This design was run with modified .lib files in place of the original ASAP7 PDK's. Gate delays, capacitances and power were changed (see the excerpt below), so these are not the results of the original ASAP7. The PDK's .lef, .gds and wire RC files are unchanged.

$ cat config.mk
export PLATFORM = asap7
export DESIGN_NAME = timer_8bit_core
export DESIGN_NICKNAME = d
export VERILOG_FILES = /design/src/rtl/timer_8bit_core.sv
export SDC_FILE = /design/constraint.sdc
export NUM_CORES = 1
export LEC_CHECK = 0
export CAP_MARGIN = 20
export CORE_MARGIN = 1.2
export CORE_UTILIZATION = 50
export CORNER = WC
export DETAILED_ROUTE_END_ITERATION = 16
export DONT_BUFFER_PORTS = 1
export PLACE_DENSITY = 0.68
export RECOVER_POWER = 100
export SYNTH_ARGS = -nofsm -noshare
export SYNTH_HDL_FRONTEND = slang
export SYNTH_SLANG_ARGS = --single-unit
export WC_NLDM_LIB_FILES = /design/modified/asap7sc7p5t_AO_RVT_SS_nldm_211120.lib /design/modified/asap7sc7p5t_INVBUF_RVT_SS_nldm_220122.lib /design/modified/asap7sc7p5t_OA_RVT_SS_nldm_211120.lib /design/modified/asap7sc7p5t_SIMPLE_RVT_SS_nldm_211120.lib /design/modified/asap7sc7p5t_SEQ_RVT_SS_nldm_220123.lib
$ cat constraint.sdc
# times in ps, capacitances in fF
create_clock -name clk -period 790 [get_ports clk]
set_input_delay 237 -clock clk [delete_from_list [all_inputs] [get_ports clk]]
set_output_delay 237 -clock clk [all_outputs]
set_load 2 [all_outputs]
$ cat src/rtl/timer_8bit_core.sv
// 8-bit programmable timer: req/ack register file, /1-/8 prescaler, up/down
// counter with parallel load, sticky OVF/UDF flags gated into two interrupts.
module timer_8bit_core #(
    parameter int         ADDR_W  = 8,
    parameter logic [7:0] RST_CNT = 8'h00
) (
    input  logic              clk,
    input  logic              rst,
    input  logic              req,
    input  logic              we,
    input  logic [ADDR_W-1:0] addr,
    input  logic [7:0]        wdata,
    output logic [7:0]        rdata,
    output logic              ack,
    output logic              int_ovf,
    output logic              int_udf
);

    localparam logic [2:0] A_TDR  = 3'd0;
    localparam logic [2:0] A_TCR  = 3'd1;
    localparam logic [2:0] A_TSR  = 3'd2;
    localparam logic [2:0] A_TIER = 3'd3;
    localparam logic [2:0] A_TCNT = 3'd4;

    logic [7:0] r_tdr, r_tcnt, r_rdata;
    logic [1:0] r_cks;
    logic       r_en, r_dn, r_load;
    logic       r_ovf, r_udf, r_ovfe, r_udfe;
    logic       r_ack;
    logic [2:0] r_psc;

    logic       w_addr_rsvd, w_wr;
    logic       w_wr_tdr, w_wr_tcr, w_wr_tsr, w_wr_tier;
    logic       w_cks_chg, w_psc_run, w_tick;
    logic       w_ovf_set, w_udf_set;
    logic [2:0] w_psc_max;
    logic [7:0] w_rd_mux;

    // Any address bit above bit 2 makes the whole access reserved.
    assign w_addr_rsvd = (addr >> 3) != '0;
    assign w_wr        = req & we & ~w_addr_rsvd;
    assign w_wr_tdr    = w_wr & (addr[2:0] == A_TDR);
    assign w_wr_tcr    = w_wr & (addr[2:0] == A_TCR);
    assign w_wr_tsr    = w_wr & (addr[2:0] == A_TSR);
    assign w_wr_tier   = w_wr & (addr[2:0] == A_TIER);

    assign w_cks_chg = w_wr_tcr & (wdata[1:0] != r_cks);
    assign w_psc_run = r_en & ~r_load & ~w_cks_chg;
    assign w_tick    = w_psc_run & (r_psc == w_psc_max);

    assign w_ovf_set = w_tick & ~r_dn & (r_tcnt == 8'hFF);
    assign w_udf_set = w_tick &  r_dn & (r_tcnt == 8'h00);

    always_comb begin
        // NOTE: every always_comb output is given a default before any branch,
        // so no path can leave it unassigned and infer a latch.
        w_psc_max = 3'd0;
        case (r_cks)
            2'd0:    w_psc_max = 3'd0;
            2'd1:    w_psc_max = 3'd1;
            2'd2:    w_psc_max = 3'd3;
            default: w_psc_max = 3'd7;
        endcase
    end

    always_comb begin
        w_rd_mux = 8'h00;
        if (!w_addr_rsvd) begin
            case (addr[2:0])
                A_TDR:   w_rd_mux = r_tdr;
                A_TCR:   w_rd_mux = {r_load, 1'b0, r_dn, r_en, 2'b00, r_cks};
                A_TSR:   w_rd_mux = {6'b0, r_udf, r_ovf};
                A_TIER:  w_rd_mux = {6'b0, r_udfe, r_ovfe};
                A_TCNT:  w_rd_mux = r_tcnt;
                default: w_rd_mux = 8'h00;
            endcase
        end
    end

    // NOTE: sequential state uses non-blocking assignments so every flop
    // samples pre-edge values regardless of statement order.
    always_ff @(posedge clk) begin
        if (rst) begin
            r_tdr  <= RST_CNT;
            r_cks  <= 2'd0;
            r_en   <= 1'b0;
            r_dn   <= 1'b0;
            r_load <= 1'b0;
            r_ovfe <= 1'b0;
            r_udfe <= 1'b0;
        end else begin
            if (w_wr_tdr) r_tdr <= wdata;
            if (w_wr_tcr) begin
                r_cks  <= wdata[1:0];
                r_en   <= wdata[4];
                r_dn   <= wdata[5];
                r_load <= wdata[7];
            end
            if (w_wr_tier) begin
                r_ovfe <= wdata[0];
                r_udfe <= wdata[1];
            end
        end
    end

    always_ff @(posedge clk) begin
        if (rst) begin
            r_psc  <= 3'd0;
            r_tcnt <= RST_CNT;
            r_ovf  <= 1'b0;
            r_udf  <= 1'b0;
        end else begin
            if (!w_psc_run || w_tick) r_psc <= 3'd0;
            else                      r_psc <= r_psc + 3'd1;

            if (r_load)      r_tcnt <= r_tdr;
            else if (w_tick) r_tcnt <= r_dn ? r_tcnt - 8'd1 : r_tcnt + 8'd1;

            // A flag being set on the same edge as its W1C stays set.
            r_ovf <= w_ovf_set | (r_ovf & ~(w_wr_tsr & wdata[0]));
            r_udf <= w_udf_set | (r_udf & ~(w_wr_tsr & wdata[1]));
        end
    end

    always_ff @(posedge clk) begin
        if (rst) begin
            r_ack   <= 1'b0;
            r_rdata <= 8'h00;
        end else begin
            r_ack   <= req;
            r_rdata <= (req && !we) ? w_rd_mux : 8'h00;
        end
    end

    assign ack     = r_ack;
    assign rdata   = r_rdata;
    assign int_ovf = r_ovf & r_ovfe;
    assign int_udf = r_udf & r_udfe;

endmodule

$ cat asap7_excerpts/config.mk
# Excerpt of asap7/config.mk
# A value set with ?= is a default, which the design's own settings replace.
export DONT_USE_CELLS          = *x1p*_ASAP7* *xp*_ASAP7*
export DONT_USE_CELLS          += SDF* ICG*
export IO_PLACER_H             ?= M4
export IO_PLACER_V             ?= M5
export MIN_ROUTING_LAYER       ?= M2
export MIN_CLK_ROUTING_LAYER   ?= M4
export MAX_ROUTING_LAYER       ?= M7
$ cat asap7_excerpts/tech.lef
# Excerpt of asap7/lef/asap7_tech_1x_201209.lef
LAYER M2
  TYPE ROUTING ;
  DIRECTION HORIZONTAL ;
  WIDTH 0.018 ;
  PITCH 0.045 0.036 ;
END M2
LAYER M3
  TYPE ROUTING ;
  DIRECTION VERTICAL ;
  PITCH 0.036 ;
  WIDTH 0.018 ;
END M3
LAYER M4
  TYPE ROUTING ;
  DIRECTION HORIZONTAL ;
  PITCH 0.048 ;
  WIDTH 0.024 ;
END M4
LAYER M5
  TYPE ROUTING ;
  DIRECTION VERTICAL ;
  PITCH 0.048 ;
  WIDTH 0.024 ;
END M5
LAYER M6
  TYPE ROUTING ;
  DIRECTION HORIZONTAL ;
  PITCH 0.064 ;
  WIDTH 0.032 ;
END M6
LAYER M7
  TYPE ROUTING ;
  DIRECTION VERTICAL ;
  PITCH 0.064 ;
  WIDTH 0.032 ;
  TYPE ROUTING ;
  DIRECTION VERTICAL ;
END M7
# Excerpt of asap7/lef/asap7sc7p5t_28_R_1x_220121a.lef
SITE asap7sc7p5t
  CLASS CORE ;
  SIZE 0.054 BY 0.270 ;
END asap7sc7p5t
$ cat asap7_excerpts/setRC.tcl
# Excerpt of asap7/setRC.tcl
# kohm/um and fF/um, for estimates until the routed wires are extracted.
set_layer_rc -layer M2 -resistance 4.62311E-02 -capacitance 1.84542E-01
set_layer_rc -layer M3 -resistance 3.63251E-02 -capacitance 1.53955E-01
set_layer_rc -layer M4 -resistance 2.03083E-02 -capacitance 1.89434E-01
set_layer_rc -layer M5 -resistance 1.93005E-02 -capacitance 1.71593E-01
set_layer_rc -layer M6 -resistance 1.18619E-02 -capacitance 1.76146E-01
set_layer_rc -layer M7 -resistance 1.25311E-02 -capacitance 1.47030E-01
set_wire_rc -signal -resistance 3.23151E-02 -capacitance 1.73323E-01
set_wire_rc -clock -resistance 5.13971E-02 -capacitance 1.44549E-01
$ cat asap7_excerpts/modified/cells.lib
/* modified .lib: these are not the original PDK's values */
/* An excerpt, not the whole library; the values are the modified ones that the flow read. It holds,
   for a selection of cell families, the type with the most instances after synthesis of the first
   run. Some cells of the worst setup path after synthesis of the first run are included. Delay
   tables are given for some arcs of that path, cut to the rows and columns near its slews and
   loads. Of an arc's conditions, only those that set its delay on the path are kept. Further tables
   are examples, with their first few index points only. All files have the units and conditions of
   the first. Everything else is left out. */
/* /design/modified/asap7sc7p5t_AO_RVT_SS_nldm_211120.lib (modified) */
library (asap7sc7p5t_AO_RVT_SS_nldm_211120) {
  delay_model : table_lookup;
  capacitive_load_unit (1,ff);
  leakage_power_unit : "1pW";
  time_unit : "1ps";
  voltage_unit : "1V";
  nom_voltage : 0.63;
  lu_table_template (delay_template_7x7_x1) {
    variable_1 : input_net_transition;
    variable_2 : total_output_net_capacitance;
  }
  cell (AO21x1_ASAP7_75t_R) {
    area : 0.08748;
    leakage_power () {
      value : 1563.66;
    }
    pin (Y) {
      direction : output;
      function : "(A1 * A2) + (B)";
      timing () {
        related_pin : "B";
        timing_sense : positive_unate;
        timing_type : combinational;
        when : "(!A1 * A2)";
        cell_rise (delay_template_7x7_x1) {
          index_1 ("10, 20, 40");
          index_2 ("0.72, 1.44, 2.88");
          values ( \
            "13.1038, 16.1096, 21.8606", \
            "15.2522, 18.2553, 24.0274", \
            "18.7128, 21.7586, 27.5372" \
          );
        }
      }
    }
    pin (A1) {
      direction : input;
      capacitance : 0.555666;
    }
    pin (A2) {
      direction : input;
      capacitance : 0.570512;
    }
    pin (B) {
      direction : input;
      capacitance : 0.571472;
    }
  }
}
/* /design/modified/asap7sc7p5t_INVBUF_RVT_SS_nldm_220122.lib (modified) */
library (asap7sc7p5t_INVBUF_RVT_SS_nldm_211120) {
  lu_table_template (delay_template_7x7_x1) {
    variable_1 : input_net_transition;
    variable_2 : total_output_net_capacitance;
  }
  cell (BUFx2_ASAP7_75t_R) {
    area : 0.0729;
    leakage_power () {
      value : 3413.48;
    }
    pin (Y) {
      direction : output;
      function : "A";
      timing () {
        related_pin : "A";
        timing_sense : positive_unate;
        timing_type : combinational;
        cell_rise (delay_template_7x7_x1) {
          index_1 ("10, 20, 40");
          index_2 ("5.76, 11.52");
          values ( \
            "22.2409, 32.3733", \
            "24.2135, 34.3062", \
            "27.9042, 37.9515" \
          );
        }
      }
    }
    pin (A) {
      direction : input;
      capacitance : 0.75975;
    }
  }
  cell (INVx1_ASAP7_75t_R) {
    area : 0.04374;
    leakage_power () {
      value : 1131.45;
    }
    pin (Y) {
      direction : output;
      function : "!A";
      timing () {
        related_pin : "A";
        timing_sense : negative_unate;
        timing_type : combinational;
        cell_rise (delay_template_7x7_x1) {
          index_1 ("5, 10");
          index_2 ("0.72, 1.44, 2.88");
          values ( \
            "7.7501, 11.4062, 18.6254", \
            "9.13029, 12.8116, 20.0391" \
          );
        }
      }
    }
    pin (A) {
      direction : input;
      capacitance : 0.735033;
    }
  }
}
/* /design/modified/asap7sc7p5t_OA_RVT_SS_nldm_211120.lib (modified) */
library (asap7sc7p5t_OA_RVT_SS_nldm_211120) {
  lu_table_template (delay_template_7x7_x1) {
    variable_1 : input_net_transition;
    variable_2 : total_output_net_capacitance;
  }
  power_lut_template (power_template_7x7_x1) {
    variable_1 : input_transition_time;
    variable_2 : total_output_net_capacitance;
  }
  cell (OA211x2_ASAP7_75t_R) {
    area : 0.11664;
    leakage_power () {
      value : 2177.38;
    }
    pin (Y) {
      direction : output;
      function : "(A1 * B * C) + (A2 * B * C)";
      internal_power () {
        related_pin : "C";
        when : "(!A1 * A2 * B)";
        rise_power (power_template_7x7_x1) {
          index_1 ("5, 10");
          index_2 ("1.44, 2.88, 5.76");
          values ( \
            "0.122573, 0.125786, 0.130353", \
            "0.121997, 0.125219, 0.129828" \
          );
        }
      }
    }
    pin (A1) {
      direction : input;
      capacitance : 0.484194;
    }
    pin (A2) {
      direction : input;
      capacitance : 0.515101;
    }
    pin (B) {
      direction : input;
      capacitance : 0.390488;
    }
    pin (C) {
      direction : input;
      capacitance : 0.401417;
    }
  }
  cell (OAI21x1_ASAP7_75t_R) {
    area : 0.11664;
    pin (Y) {
      direction : output;
      function : "(!A1 * !A2) + (!B)";
      timing () {
        related_pin : "A1";
        timing_sense : negative_unate;
        timing_type : combinational;
        cell_rise (delay_template_7x7_x1) {
          index_1 ("40, 80");
          index_2 ("1.44, 2.88, 5.76");
          values ( \
            "17.3448, 22.5842, 33.0927", \
            "22.2449, 29.3216, 40.6969" \
          );
        }
      }
    }
    pin (A1) {
      direction : input;
      capacitance : 1.10022;
    }
    pin (A2) {
      direction : input;
      capacitance : 0.935573;
    }
    pin (B) {
      direction : input;
      capacitance : 1.24929;
    }
  }
}
/* /design/modified/asap7sc7p5t_SIMPLE_RVT_SS_nldm_211120.lib (modified) */
library (asap7sc7p5t_SIMPLE_RVT_SS_nldm_211120) {
  lu_table_template (delay_template_7x7_x1) {
    variable_1 : input_net_transition;
    variable_2 : total_output_net_capacitance;
  }
  power_lut_template (power_template_7x7_x1) {
    variable_1 : input_transition_time;
    variable_2 : total_output_net_capacitance;
  }
  cell (AND2x2_ASAP7_75t_R) {
    area : 0.08748;
    leakage_power () {
      value : 2145.54;
    }
    pin (Y) {
      direction : output;
      function : "(A * B)";
    }
    pin (A) {
      direction : input;
      capacitance : 0.474346;
    }
    pin (B) {
      direction : input;
      capacitance : 0.519811;
    }
  }
  cell (AND4x1_ASAP7_75t_R) {
    area : 0.10206;
    pin (Y) {
      direction : output;
      function : "(A * B * C * D)";
      timing () {
        related_pin : "D";
        timing_sense : positive_unate;
        timing_type : combinational;
        cell_rise (delay_template_7x7_x1) {
          index_1 ("20, 40, 80");
          index_2 ("0.72, 1.44");
          values ( \
            "42.2496, 48.1813", \
            "45.3097, 51.2103", \
            "50.2219, 56.3243" \
          );
        }
      }
    }
    pin (A) {
      direction : input;
      capacitance : 0.586245;
    }
    pin (B) {
      direction : input;
      capacitance : 0.541597;
    }
    pin (C) {
      direction : input;
      capacitance : 0.537748;
    }
    pin (D) {
      direction : input;
      capacitance : 0.55807;
    }
  }
  cell (FAx1_ASAP7_75t_R) {
    area : 0.20412;
    leakage_power () {
      value : 5087.1;
    }
    pin (CON) {
      direction : output;
      function : "(!A * !B) + (!A * !CI) + (!B * !CI)";
      timing () {
        related_pin : "A";
        timing_sense : negative_unate;
        timing_type : combinational;
        cell_rise (delay_template_7x7_x1) {
          index_1 ("5, 10");
          index_2 ("0.72, 1.44");
          values ( \
            "24.9607, 32.9459", \
            "26.4188, 34.4284" \
          );
        }
      }
    }
    pin (SN) {
      direction : output;
      function : "(A * B * !CI) + (A * !B * CI) + (!A * B * CI) + (!A * !B * !CI)";
    }
    pin (A) {
      direction : input;
      capacitance : 2.32036;
    }
    pin (B) {
      direction : input;
      capacitance : 2.53888;
    }
    pin (CI) {
      direction : input;
      capacitance : 1.92662;
    }
  }
  cell (NAND2x1_ASAP7_75t_R) {
    area : 0.08748;
    leakage_power () {
      value : 1356.47;
    }
    pin (Y) {
      direction : output;
      function : "(!A) + (!B)";
      timing () {
        related_pin : "A";
        timing_sense : negative_unate;
        timing_type : combinational;
        cell_rise (delay_template_7x7_x1) {
          index_1 ("5, 10, 20");
          index_2 ("0.72, 1.44");
          values ( \
            "11.6241, 15.3099", \
            "12.9009, 16.6184", \
            "15.6481, 19.343" \
          );
        }
      }
      internal_power () {
        related_pin : "B";
        rise_power (power_template_7x7_x1) {
          index_1 ("5, 10");
          index_2 ("0.72, 1.44, 2.88");
          values ( \
            "0.0959971, 0.0989997, 0.101184", \
            "0.0920545, 0.0958142, 0.0984182" \
          );
        }
      }
    }
    pin (A) {
      direction : input;
      capacitance : 1.24861;
    }
    pin (B) {
      direction : input;
      capacitance : 1.248;
    }
  }
  cell (NOR2x1_ASAP7_75t_R) {
    area : 0.08748;
    leakage_power () {
      value : 1852.97;
    }
    pin (Y) {
      direction : output;
      function : "(!A * !B)";
      timing () {
        related_pin : "A";
        timing_sense : negative_unate;
        timing_type : combinational;
        cell_rise (delay_template_7x7_x1) {
          index_1 ("5, 10");
          index_2 ("0.72, 1.44");
          values ( \
            "7.53014, 10.0412", \
            "8.41147, 10.9412" \
          );
        }
      }
    }
    pin (A) {
      direction : input;
      capacitance : 1.10944;
    }
    pin (B) {
      direction : input;
      capacitance : 1.12767;
    }
  }
  cell (OR3x1_ASAP7_75t_R) {
    area : 0.08748;
    leakage_power () {
      value : 1369.98;
    }
    pin (Y) {
      direction : output;
      function : "(A) + (B) + (C)";
    }
    pin (A) {
      direction : input;
      capacitance : 0.702949;
    }
    pin (B) {
      direction : input;
      capacitance : 0.653956;
    }
    pin (C) {
      direction : input;
      capacitance : 0.654623;
    }
  }
  cell (OR3x2_ASAP7_75t_R) {
    area : 0.10206;
    pin (Y) {
      direction : output;
      function : "(A) + (B) + (C)";
      timing () {
        related_pin : "A";
        timing_sense : positive_unate;
        timing_type : combinational;
        cell_rise (delay_template_7x7_x1) {
          index_1 ("20, 40");
          index_2 ("1.44, 2.88");
          values ( \
            "26.8616, 31.8402", \
            "33.2501, 38.2786" \
          );
        }
      }
    }
    pin (A) {
      direction : input;
      capacitance : 0.703667;
    }
    pin (B) {
      direction : input;
      capacitance : 0.651213;
    }
    pin (C) {
      direction : input;
      capacitance : 0.689019;
    }
  }
  cell (OR5x1_ASAP7_75t_R) {
    area : 0.11664;
    pin (Y) {
      direction : output;
      function : "(A) + (B) + (C) + (D) + (E)";
      timing () {
        related_pin : "D";
        timing_sense : positive_unate;
        timing_type : combinational;
        cell_fall (delay_template_7x7_x1) {
          index_1 ("20, 40, 80");
          index_2 ("1.44, 2.88");
          values ( \
            "78.1125, 89.0781", \
            "81.3327, 92.2908", \
            "86.896, 97.8205" \
          );
        }
      }
      timing () {
        related_pin : "E";
        timing_sense : positive_unate;
        timing_type : combinational;
        cell_fall (delay_template_7x7_x1) {
          index_1 ("5, 10, 20");
          index_2 ("1.44, 2.88");
          values ( \
            "76.1755, 87.1459", \
            "77.318, 88.293", \
            "79.1788, 90.1315" \
          );
        }
      }
    }
    pin (A) {
      direction : input;
      capacitance : 0.618314;
    }
    pin (B) {
      direction : input;
      capacitance : 0.556466;
    }
    pin (C) {
      direction : input;
      capacitance : 0.554488;
    }
    pin (D) {
      direction : input;
      capacitance : 0.556127;
    }
    pin (E) {
      direction : input;
      capacitance : 0.603738;
    }
  }
  cell (XNOR2x2_ASAP7_75t_R) {
    area : 0.16038;
    leakage_power () {
      value : 4854.34;
    }
    pin (Y) {
      direction : output;
      function : "(A * B) + (!A * !B)";
      timing () {
        related_pin : "A";
        timing_sense : positive_unate;
        timing_type : combinational;
        when : "B";
        cell_rise (delay_template_7x7_x1) {
          index_1 ("5, 10, 20");
          index_2 ("1.44, 2.88");
          values ( \
            "23.5249, 27.8664", \
            "24.5012, 28.8443", \
            "26.4254, 30.7605" \
          );
        }
      }
    }
    pin (A) {
      direction : input;
      capacitance : 1.10067;
    }
    pin (B) {
      direction : input;
      capacitance : 1.04773;
    }
  }
}
/* /design/modified/asap7sc7p5t_SEQ_RVT_SS_nldm_220123.lib (modified) */
library (asap7sc7p5t_SEQ_RVT_SS_nldm_220123) {
  lu_table_template (delay_template_7x7) {
    variable_1 : input_net_transition;
    variable_2 : total_output_net_capacitance;
  }
  power_lut_template (passive_power_template_7x1) {
    variable_1 : input_transition_time;
  }
  cell (DFFHQNx1_ASAP7_75t_R) {
    area : 0.2916;
    leakage_power () {
      value : 3022.31;
    }
    pin (QN) {
      direction : output;
      function : "IQN";
      timing () {
        related_pin : "CLK";
        timing_sense : non_unate;
        timing_type : rising_edge;
        cell_rise (delay_template_7x7) {
          index_1 ("5, 10");
          index_2 ("0.72, 1.44");
          values ( \
            "40.6472, 45.1555", \
            "41.7133, 46.2185" \
          );
        }
      }
    }
    pin (CLK) {
      direction : input;
      capacitance : 0.647625;
      internal_power () {
        when : "(!D * !QN)";
        fall_power (passive_power_template_7x1) {
          index_1 ("5, 10");
          values ( \
            "0.266268, 0.265027" \
          );
        }
      }
    }
    pin (D) {
      direction : input;
      capacitance : 0.760853;
    }
    ff (IQN,IQNN) {
      clocked_on : "CLK";
      next_state : "!D";
    }
  }
}
(results with the modified .lib)
=== Use of the excerpt's cells after synthesis of the first run ===
{| class="wikitable"
|+ Instances and area
! cell type !! number !! total area (um^2)
|-
| DFFHQNx1 || 37 || 10.789
|-
| INVx1 || 33 || 1.443
|-
| NAND2x1 || 25 || 2.187
|-
| OA211x2 || 20 || 2.333
|-
| OR3x1 || 13 || 1.137
|-
| AND2x2 || 11 || 0.962
|-
| NOR2x1 || 11 || 0.962
|-
| BUFx2 || 11 || 0.802
|-
| AND4x1 || 10 || 1.021
|-
| AO21x1 || 9 || 0.787
|-
| XNOR2x2 || 8 || 1.283
|-
| OR5x1 || 4 || 0.467
|-
| FAx1 || 1 || 0.204
|-
| OAI21x1 || 1 || 0.117
|-
| OR3x2 || 1 || 0.102
|-
| types not in the excerpt (14) || 52 || 6.167
|-
| total || 247 || 30.764
|}

=== Slew, load and delay along the worst setup path after synthesis of the first run ===
No wires, ideal clock.

* Path type: input -> register
* Arrival at the input port: 237.0 ps

{| class="wikitable"
|+ Arc by arc
! cell type !! pins !! edges !! slew at the input (ps) !! fanout !! load (fF) !! arc delay (ps)
|-
| OR5x1 || E to Y || fall to fall || 0.0 || 3 || 1.83 || 78.0
|-
| OR5x1 || D to Y || fall to fall || 37.5 || 3 || 2.40 || 88.2
|-
| OAI21x1 || A1 to Y || fall to rise || 43.1 || 2 || 1.72 || 18.8
|-
| AO21x1 || B to Y || rise to rise || 24.2 || 1 || 0.76 || 16.1
|-
| BUFx2 || A to Y || rise to rise || 11.2 || 10 || 6.51 || 23.8
|-
| AND4x1 || D to Y || rise to rise || 27.8 || 1 || 0.70 || 43.3
|-
| OR3x2 || A to Y || rise to rise || 21.3 || 1 || 0.76 || 24.9
|}

* Arrival: 530.2 ps
* Data required time: 773.6 ps
* Setup slack: 243.5 ps

(results with the modified .lib)
==> metrics.txt, run 1 <==
post-CTS sizing=0; FP Rows=28; Placer Congestion=0.522; peak supply drop=0.000529 V; Total Routing Usage GR=7.35%; Boundary Pins=31; # port buffers=0; cell taking the most area after synthesis=DFFHQNx1; max-slew violations=0; Post-synth ARST share=0%; pre-CTS setup slack=203 ps; Routed Antenna Nets=0; CP max stage delay=79 ps; full die area=105 um^2; Final setup violation count=0; setup slack after layout=249 ps; number of cells on the critical path=7; WP data arrival=574 ps; Final HPWL DP=438 um; Core Box Area=58.8 um^2; crit path cell chain=OR5x1 -> OR5x1 -> BUFx2 -> OAI21x1 -> AO21x1 -> AND4x1 -> OR3x2; CTS buffer count=5; Synth Register Bits=37; Synth top area share=35.1%; CTS tree=done; Layout Area Growth over Synthesis=4.74%; Fin. Hold Viols=0; Clk network pwr share=46.4%; Pint=0.0312 mW; Synth area leaders=DFFHQNx1 35%, OA211x2 7.6%, NAND2x1 7.1%; Die H=10.2 um; Die X=10.2 um; pin count of the biggest net entering global routing=30; Skew-Pair Late Insertion Delay=49 ps; CP required=824 ps; CTS max path bufs=2; share of layout cells above drive strength 1=29.4%; hold buffers post-CTS=0; Reg clk slew, reported paths=40 ps; first-pass GRT wire length=962 um; Mapped Area=30.8 um^2; Synth Area per Inst=0.125 um^2; Initial Util=52.3%; status=completed; switching power=0.0222 mW; Worst R2R Path Depth=8; period utilization=68.4%; RSZ-0062 raised after global routing=no; worst path bufs/invs=1; max capacitance violation total=0; WS Path Type=in2reg; vias per inst=7.19; Fmax=1850 MHz; Worst slew margin=20.2%; clk sinks=37; Slew @ Worst Pin=255 ps; vias in the first global route=2066; WHS Path Cells=2; Net Sw Frac=41.2%; Cell Pwr Density=1670 mW/mm^2; postcts setup bufs=0; vias post-DR=2165; Cell variety after synth=29; most common cell in the netlist=DFFHQNx1; H-tree depth=2; worst clock skew=5.44 ps; Post-Syn Instances=247; CP Max Fanout=12; Seq pwr share=47.9%; worst hold slack=62.1 ps; sequential element share of the synthesized area=35.1%; CP Launch Type=input pin; Residual DRC=0; 1st-pass router iterations=3; Initial DRC Count=39; CP Capture Type=flip-flop; Max stage delay cell, worst path=OR5x1; min Tclk post-route=541 ps; Final TNS setup=0 ps; static leakage=468 nW; Avg WL per Cell=1.98 um; CP most frequent cell=OR5x1; nets=265; drt total wl=596 um; antenna fix cells=0; clk root buf=BUFx2; Synth top cells by count=37 x DFFHQNx1, 33 x INVx1, 25 x NAND2x1; gr ovfl total=0; Main synth FF type=DFFHQNx1; Combinational Power Share=5.7%; Synth warnings=1; Post-DP Area=31.7 um^2; Finished Cell Area=32.2 um^2; CP delay by family, top=simple AND/OR/NAND/NOR gates; worst hold path class=reg2reg; Synth Net Count=268
[path summary, 6_finish.rpt]
path | start | end | slack (ps)
max reg2reg | r_dn | r_tcnt[4] | 408
max | addr[7] | r_tcnt[0] | 249
min reg2reg | r_ovf | r_ovf | 62
min | r_ovf | r_ovf | 62
[worst reg2reg max path, stage delays in order, from the launching register on]
cell	delay [ps]
DFFHQNx1	89
INVx1	46
FAx1	76
INVx1	22
AND4x1	34
OA211x2	29
OR2x2	34
AO32x1	29
OA21x2	20
[cell type report]
type / count / area [um^2]
Timing Repair Buffer: 1 / 0.0729
Clock buffer: 5 / 0.365
Clock inverter: 3 / 0.190
Tap cell: 56 / 1.63
Sequential cell: 37 / 10.8
Inverter: 33 / 1.44
Multi-Input combinational cell: 166 / 17.7
Fill cell: 327 / 26.6
[power groups by stage]
stage          Clock, mW  Combinational, mW  Sequential [mW]
2_1_floorplan          0            0.00335           0.0269
3_3_place_gp           0            0.00303           0.0269
3_5_place_dp           0            0.00303           0.0269
4_1_cts           0.0252            0.00304           0.0258
5_1_grt           0.0262            0.00324           0.0258
6_report          0.0250            0.00305           0.0258
[logic make-up after synthesis]
| family | share of synthesized area [%] |
|---|---|
| xor gates and xnor gates | 5.73 |
| and+or+nand+nor | 29.5 |
| buffers and inverters | 7.30 |
| DFF | 35.1 |
| AOI/OAI and AO/OA | 21.7 |
| adders and majority gates | 0.664 |
[metal layers]
layer  track usage, %  vias to the layer above  wire length, um
M1                  -                      852                -
M2               17.0                     1153              238
M3               13.5                      130              266
M4               2.43                       30               58
M5               2.98                        0               33
M6                  0                        0                0
M7                  0                        -                0
[registers in the layout, indices dropped and copies added (netlist names)]
name / cells
r_tcnt: 8
r_tdr: 8
rdata: 8
r_psc: 3
r_cks: 2
ack: 1
r_dn: 1
r_en: 1
r_load: 1
r_ovf: 1
r_ovfe: 1
r_udf: 1
r_udfe: 1
[stage by stage]
stage	std cells	util [%]	total power, mW
detailed placement	293	53.9	0.0299
floorplan	247	-	0.0302
finish	301	54.8	0.0539
CTS	301	54.8	0.0540
global placement	293	53.9	0.0299
global route	301	54.8	0.0552
[layout by cell type (no fill, tap or decap), types with 5 or more instances in the layout]
cell type  instances
INVx1             34
OR2x2              5
NOR2x1            11
BUFx2              6
AND2x2            11
AO21x1             9
AND4x1            10
OR4x1              7
XNOR2x2            8
OR3x1             13
OA21x2            11
DFFHQNx1          37
OA211x2           20
NAND2x1           25
AND3x1             7
(Power assumes the default switching activity.)
==> run 2, diff against run 1 <==
--- a/config.mk
+++ b/config.mk
@@ -11,7 +11,7 @@
 export CORNER = WC
 export DETAILED_ROUTE_END_ITERATION = 16
 export DONT_BUFFER_PORTS = 1
-export PLACE_DENSITY = 0.68
+export PLACE_DENSITY = 0.7
 export RECOVER_POWER = 100
 export SYNTH_ARGS = -nofsm -noshare
 export SYNTH_HDL_FRONTEND = slang
==> constraint.sdc (replaced) <==
# times in ps, capacitances in fF
create_clock -name clk -period 480 [get_ports clk]
set_input_delay 144 -clock clk [delete_from_list [all_inputs] [get_ports clk]]
set_output_delay 144 -clock clk [all_outputs]
set_load 2 [all_outputs]
(results with the modified .lib)
==> metrics.txt, run 2 (synthesis results as in run 1) <==
status=completed; vias in the first global route=2033; Avg WL per Cell=1.96 um; WHS Endpoint=r_ovf; Post-DP Area=31.9 um^2; Initial Util=52.3%; period utilization=86.0%; Finished Cell Area=32.8 um^2; Core Box Area=58.8 um^2; CTS max path bufs=2; vias per inst=7.04; Total Routing Usage GR=7.17%; Residual DRC=0; CP Max Fanout=6; static leakage=490 nW; Routed Antenna Nets=0; worst hold slack=62.3 ps; wl on M2=242 um; Die X=10.2 um; commonest cells after routing, fill and taps aside=37 x DFFHQNx1, 33 x INVx1, 25 x NAND2x1; WHS Path Cells=2; Slew @ Worst Pin=142 ps; Final TNS setup=0 ps; Fin. Hold Viols=0; Worst R2R Path Depth=8; most common cell after layout, fill and taps aside=DFFHQNx1; pin count of the biggest net entering global routing=25; routed wl M4=59 um; max-slew violations=0; CTS buffer count=5; Hold Crit Start=r_ovf; WP data arrival=446 ps; Boundary Pins=31; FP Rows=28; full die area=105 um^2; Worst slew margin=55.8%; filler-free cell count of the finished design=304; CP required=513 ps; CP Capture Type=flip-flop; post-CTS sizing=0; Cell Pwr Density=3030 mW/mm^2; gr ovfl total=0; H-tree depth=2; dpl cells=296; postcts setup bufs=0; # port buffers=0; WL M3=269 um; vias post-DR=2141; share of layout cells above drive strength 1=30.6%; WS Path Type=in2reg; drt total wl=595 um; CP Launch Type=input pin; Die H=10.2 um; 1st-pass router iterations=4; peak supply drop=0.000972 V; Fmax=2420 MHz; nets=268; Skew-Pair Late Insertion Delay=49 ps; hold buffers post-CTS=0; register area=10.8 um^2; Pwr Total=0.0993 mW; antenna fix cells=0; CTS tree=done; RR Endpoint=r_tcnt[6]; worst hold path class=reg2reg; min Tclk post-route=413 ps; clk root buf=BUFx2; area occupied by multi-input gates=17.7 um^2; Final HPWL DP=445 um; clk sinks=37; max capacitance violation total=0; Initial DRC Count=49; R2R Setup Slk=95 ps; Layout Area Growth over Synthesis=6.54%; worst clock skew=6.27 ps; Placer Congestion=0.520; Final setup violation count=0; fillcell total=321; RSZ-0062 raised after global routing=no; first-pass GRT wire length=943 um; RR Startpoint=r_dn; Reg clk slew, reported paths=40 ps
[run 2: worst max path at each step]
stage,start,endpoint,slack (ps),cells after the start
floorplan,addr[7],r_tcnt[0],26,7
detailed placement,addr[7],r_tcnt[5],18,6
global route,addr[7],r_tcnt[5],63,6
global placement,addr[7],r_tcnt[5],24,6
CTS,addr[7],r_tcnt[5],69,6
finish,addr[7],r_tcnt[5],67,6
[run 2: per-stage QoR]
stage,utilization [%],setup WS (ps)
after global placement,54.2,23.8
after floorplan,-,26.5
final,55.8,67.3
after global routing,55.8,63.0
after detailed placement,54.2,18.2
after CTS,55.8,69.2
[run 2: layout make-up]
cell class	instances	area share (%)
flip-flops and latches	37	32.9
repair buffers	4	0.890
clock inverters	1	0.267
multi-input cells	166	54.1
well taps	56	4.98
clock buffers	7	2.45
inverters	33	4.40
[run 2: where the power goes]
part	leakage [nW]	internal (mW)	switching [mW]	total (mW)
clock	27.0	0.0176	0.0344	0.0520
sequential	89.2	0.0422	0.000109	0.0424
combinational	374	0.00161	0.00292	0.00490
total	490	0.0614	0.0374	0.0993
[run 2: metal layers]
metal / part of all wire (%) / track usage (%) / vias up
M1: - / - / 858
M2: 41 / 16.6 / 1143
M3: 45 / 13.3 / 110
M4: 9.9 / 2.91 / 30
M5: 3.9 / 2.11 / 0
M6: 0 / 0 / 0
M7: 0 / 0 / -
[run 2: worst max-delay path: stages]
cell and delay, ps:
OR5x1 80, OR5x1 88, OAI21x1 19, AOI21x1 21, OR4x1 69, NAND3x1 22
==> run 3, diff against run 2 <==
--- a/config.mk
+++ b/config.mk
@@ -11,9 +11,12 @@
 export CORNER = WC
 export DETAILED_ROUTE_END_ITERATION = 16
 export DONT_BUFFER_PORTS = 1
+export GPL_TIMING_DRIVEN = 0
 export PLACE_DENSITY = 0.7
 export RECOVER_POWER = 100
+export SETUP_SLACK_MARGIN = 30.0
 export SYNTH_ARGS = -nofsm -noshare
 export SYNTH_HDL_FRONTEND = slang
 export SYNTH_SLANG_ARGS = --single-unit
+export TNS_END_PERCENT = 5
 export WC_NLDM_LIB_FILES = /design/modified/asap7sc7p5t_AO_RVT_SS_nldm_211120.lib /design/modified/asap7sc7p5t_INVBUF_RVT_SS_nldm_220122.lib /design/modified/asap7sc7p5t_OA_RVT_SS_nldm_211120.lib /design/modified/asap7sc7p5t_SIMPLE_RVT_SS_nldm_211120.lib /design/modified/asap7sc7p5t_SEQ_RVT_SS_nldm_220123.lib
(results with the modified .lib)
==> metrics.txt, run 3 (synthesis results as in run 1) <==
status=completed; setup slack after layout=61.2 ps; period utilization=87.3%; drt total wl=606 um; gr ovfl total=0; min Tclk post-route=419 ps; nets=275; CP required=512 ps; clk root buf=BUFx2; H-tree depth=2; 1st-pass router iterations=3; WS Path Type=in2reg; Total Routing Usage GR=7.16%; Residual DRC=0; CTS tree=done; # port buffers=0; CP Capture Type=flip-flop; max capacitance violation total=0; Initial DRC Count=33; Slew @ Worst Pin=139 ps; vias in the first global route=2027; Avg WL per Cell=1.95 um; fillcell total=325; Skew-Pair Late Insertion Delay=49 ps; vias per inst=7.34; RSZ-0062 raised after global routing=no; CP Launch Type=input pin; Layout Area Growth over Synthesis=8.20%; Final setup violation count=0; Finished Cell Area=33.3 um^2; WL M3=268 um; dpl cells=303; CTS max path bufs=2; static leakage=506 nW; FP Rows=28; CTS buffer count=5; Post-DP Area=32.4 um^2; WP data arrival=451 ps; Die X=10.2 um; routed wl M4=62 um; hold buffers post-CTS=0; Placer Congestion=0.525; Reg clk slew, reported paths=40 ps; filler-free cell count of the finished design=311; worst clock skew=5.97 ps; Final HPWL DP=455 um; Worst slew margin=56.7%; Fin. Hold Viols=0; Boundary Pins=31; antenna fix cells=0; vias post-DR=2282; commonest cells after routing, fill and taps aside=37 x DFFHQNx1, 33 x INVx1, 25 x NAND2x1; worst hold path class=reg2reg; Final TNS setup=0 ps; most common cell after layout, fill and taps aside=DFFHQNx1; postcts setup bufs=0; post-CTS sizing=0; peak supply drop=0.00102 V; share of layout cells above drive strength 1=32.5%; pin count of the biggest net entering global routing=13; max-slew violations=0; pre-CTS setup slack=13.4 ps; area occupied by multi-input gates=17.7 um^2; Core Box Area=58.8 um^2; first-pass GRT wire length=936 um; Cell Pwr Density=3020 mW/mm^2; full die area=105 um^2; Fmax=2390 MHz; Die H=10.2 um; clk sinks=37; Routed Antenna Nets=0; CP Max Fanout=6; wl on M2=243 um; register area=10.8 um^2; worst hold slack=62.5 ps; Initial Util=52.3%
[run 3: cell type report]
type	count	area share (%)
Sequential cell	37	32.4
Clock buffer	7	2.41
Tap cell	56	4.91
Buffer	11	2.41
Clock inverter	1	0.263
Multi-Input combinational cell	166	53.3
Inverter	33	4.34
[run 3: through the flow]
step / power (mW) / utilization (%)
floorplan: 0.0494 / -
global placement: 0.0501 / 55.1
detailed placement: 0.0502 / 55.1
CTS: 0.101 / 56.6
global route: 0.103 / 56.6
finish: 0.100 / 56.6
[run 3: critical path, stage by stage]
cell and delay, ps:
OR5x1 80, OR5x1 89, OAI21x1 21, AOI21x1 23, OR4x1 70, NAND3x1 21
[run 3: power by group]
group	internal (mW)	switching, mW
clock	0.0176	0.0344
combinational	0.00187	0.00380
sequential	0.0422	0.0000932
[run 3: worst paths after layout]
| check | endpoint | cells after the start | from | slack (ps) |
|---|---|---|---|---|
| max | r_tcnt[5] | 6 | addr[7] | 61 |
| min | rdata[1] | 2 | r_udf | 62 |
| max reg2reg | r_tcnt[4] | 8 | r_tcnt[0] | 125 |
| min reg2reg | rdata[1] | 2 | r_udf | 62 |
[run 3: per-layer routing]
layer / vias up / global-route usage (%) / part of all wire [%]
M1: 872 / - / -
M2: 1249 / 16.4 / 40
M3: 136 / 13.3 / 44
M4: 25 / 2.35 / 10
M5: 0 / 2.94 / 5.1
M6: 0 / 0 / 0
M7: - / 0 / 0
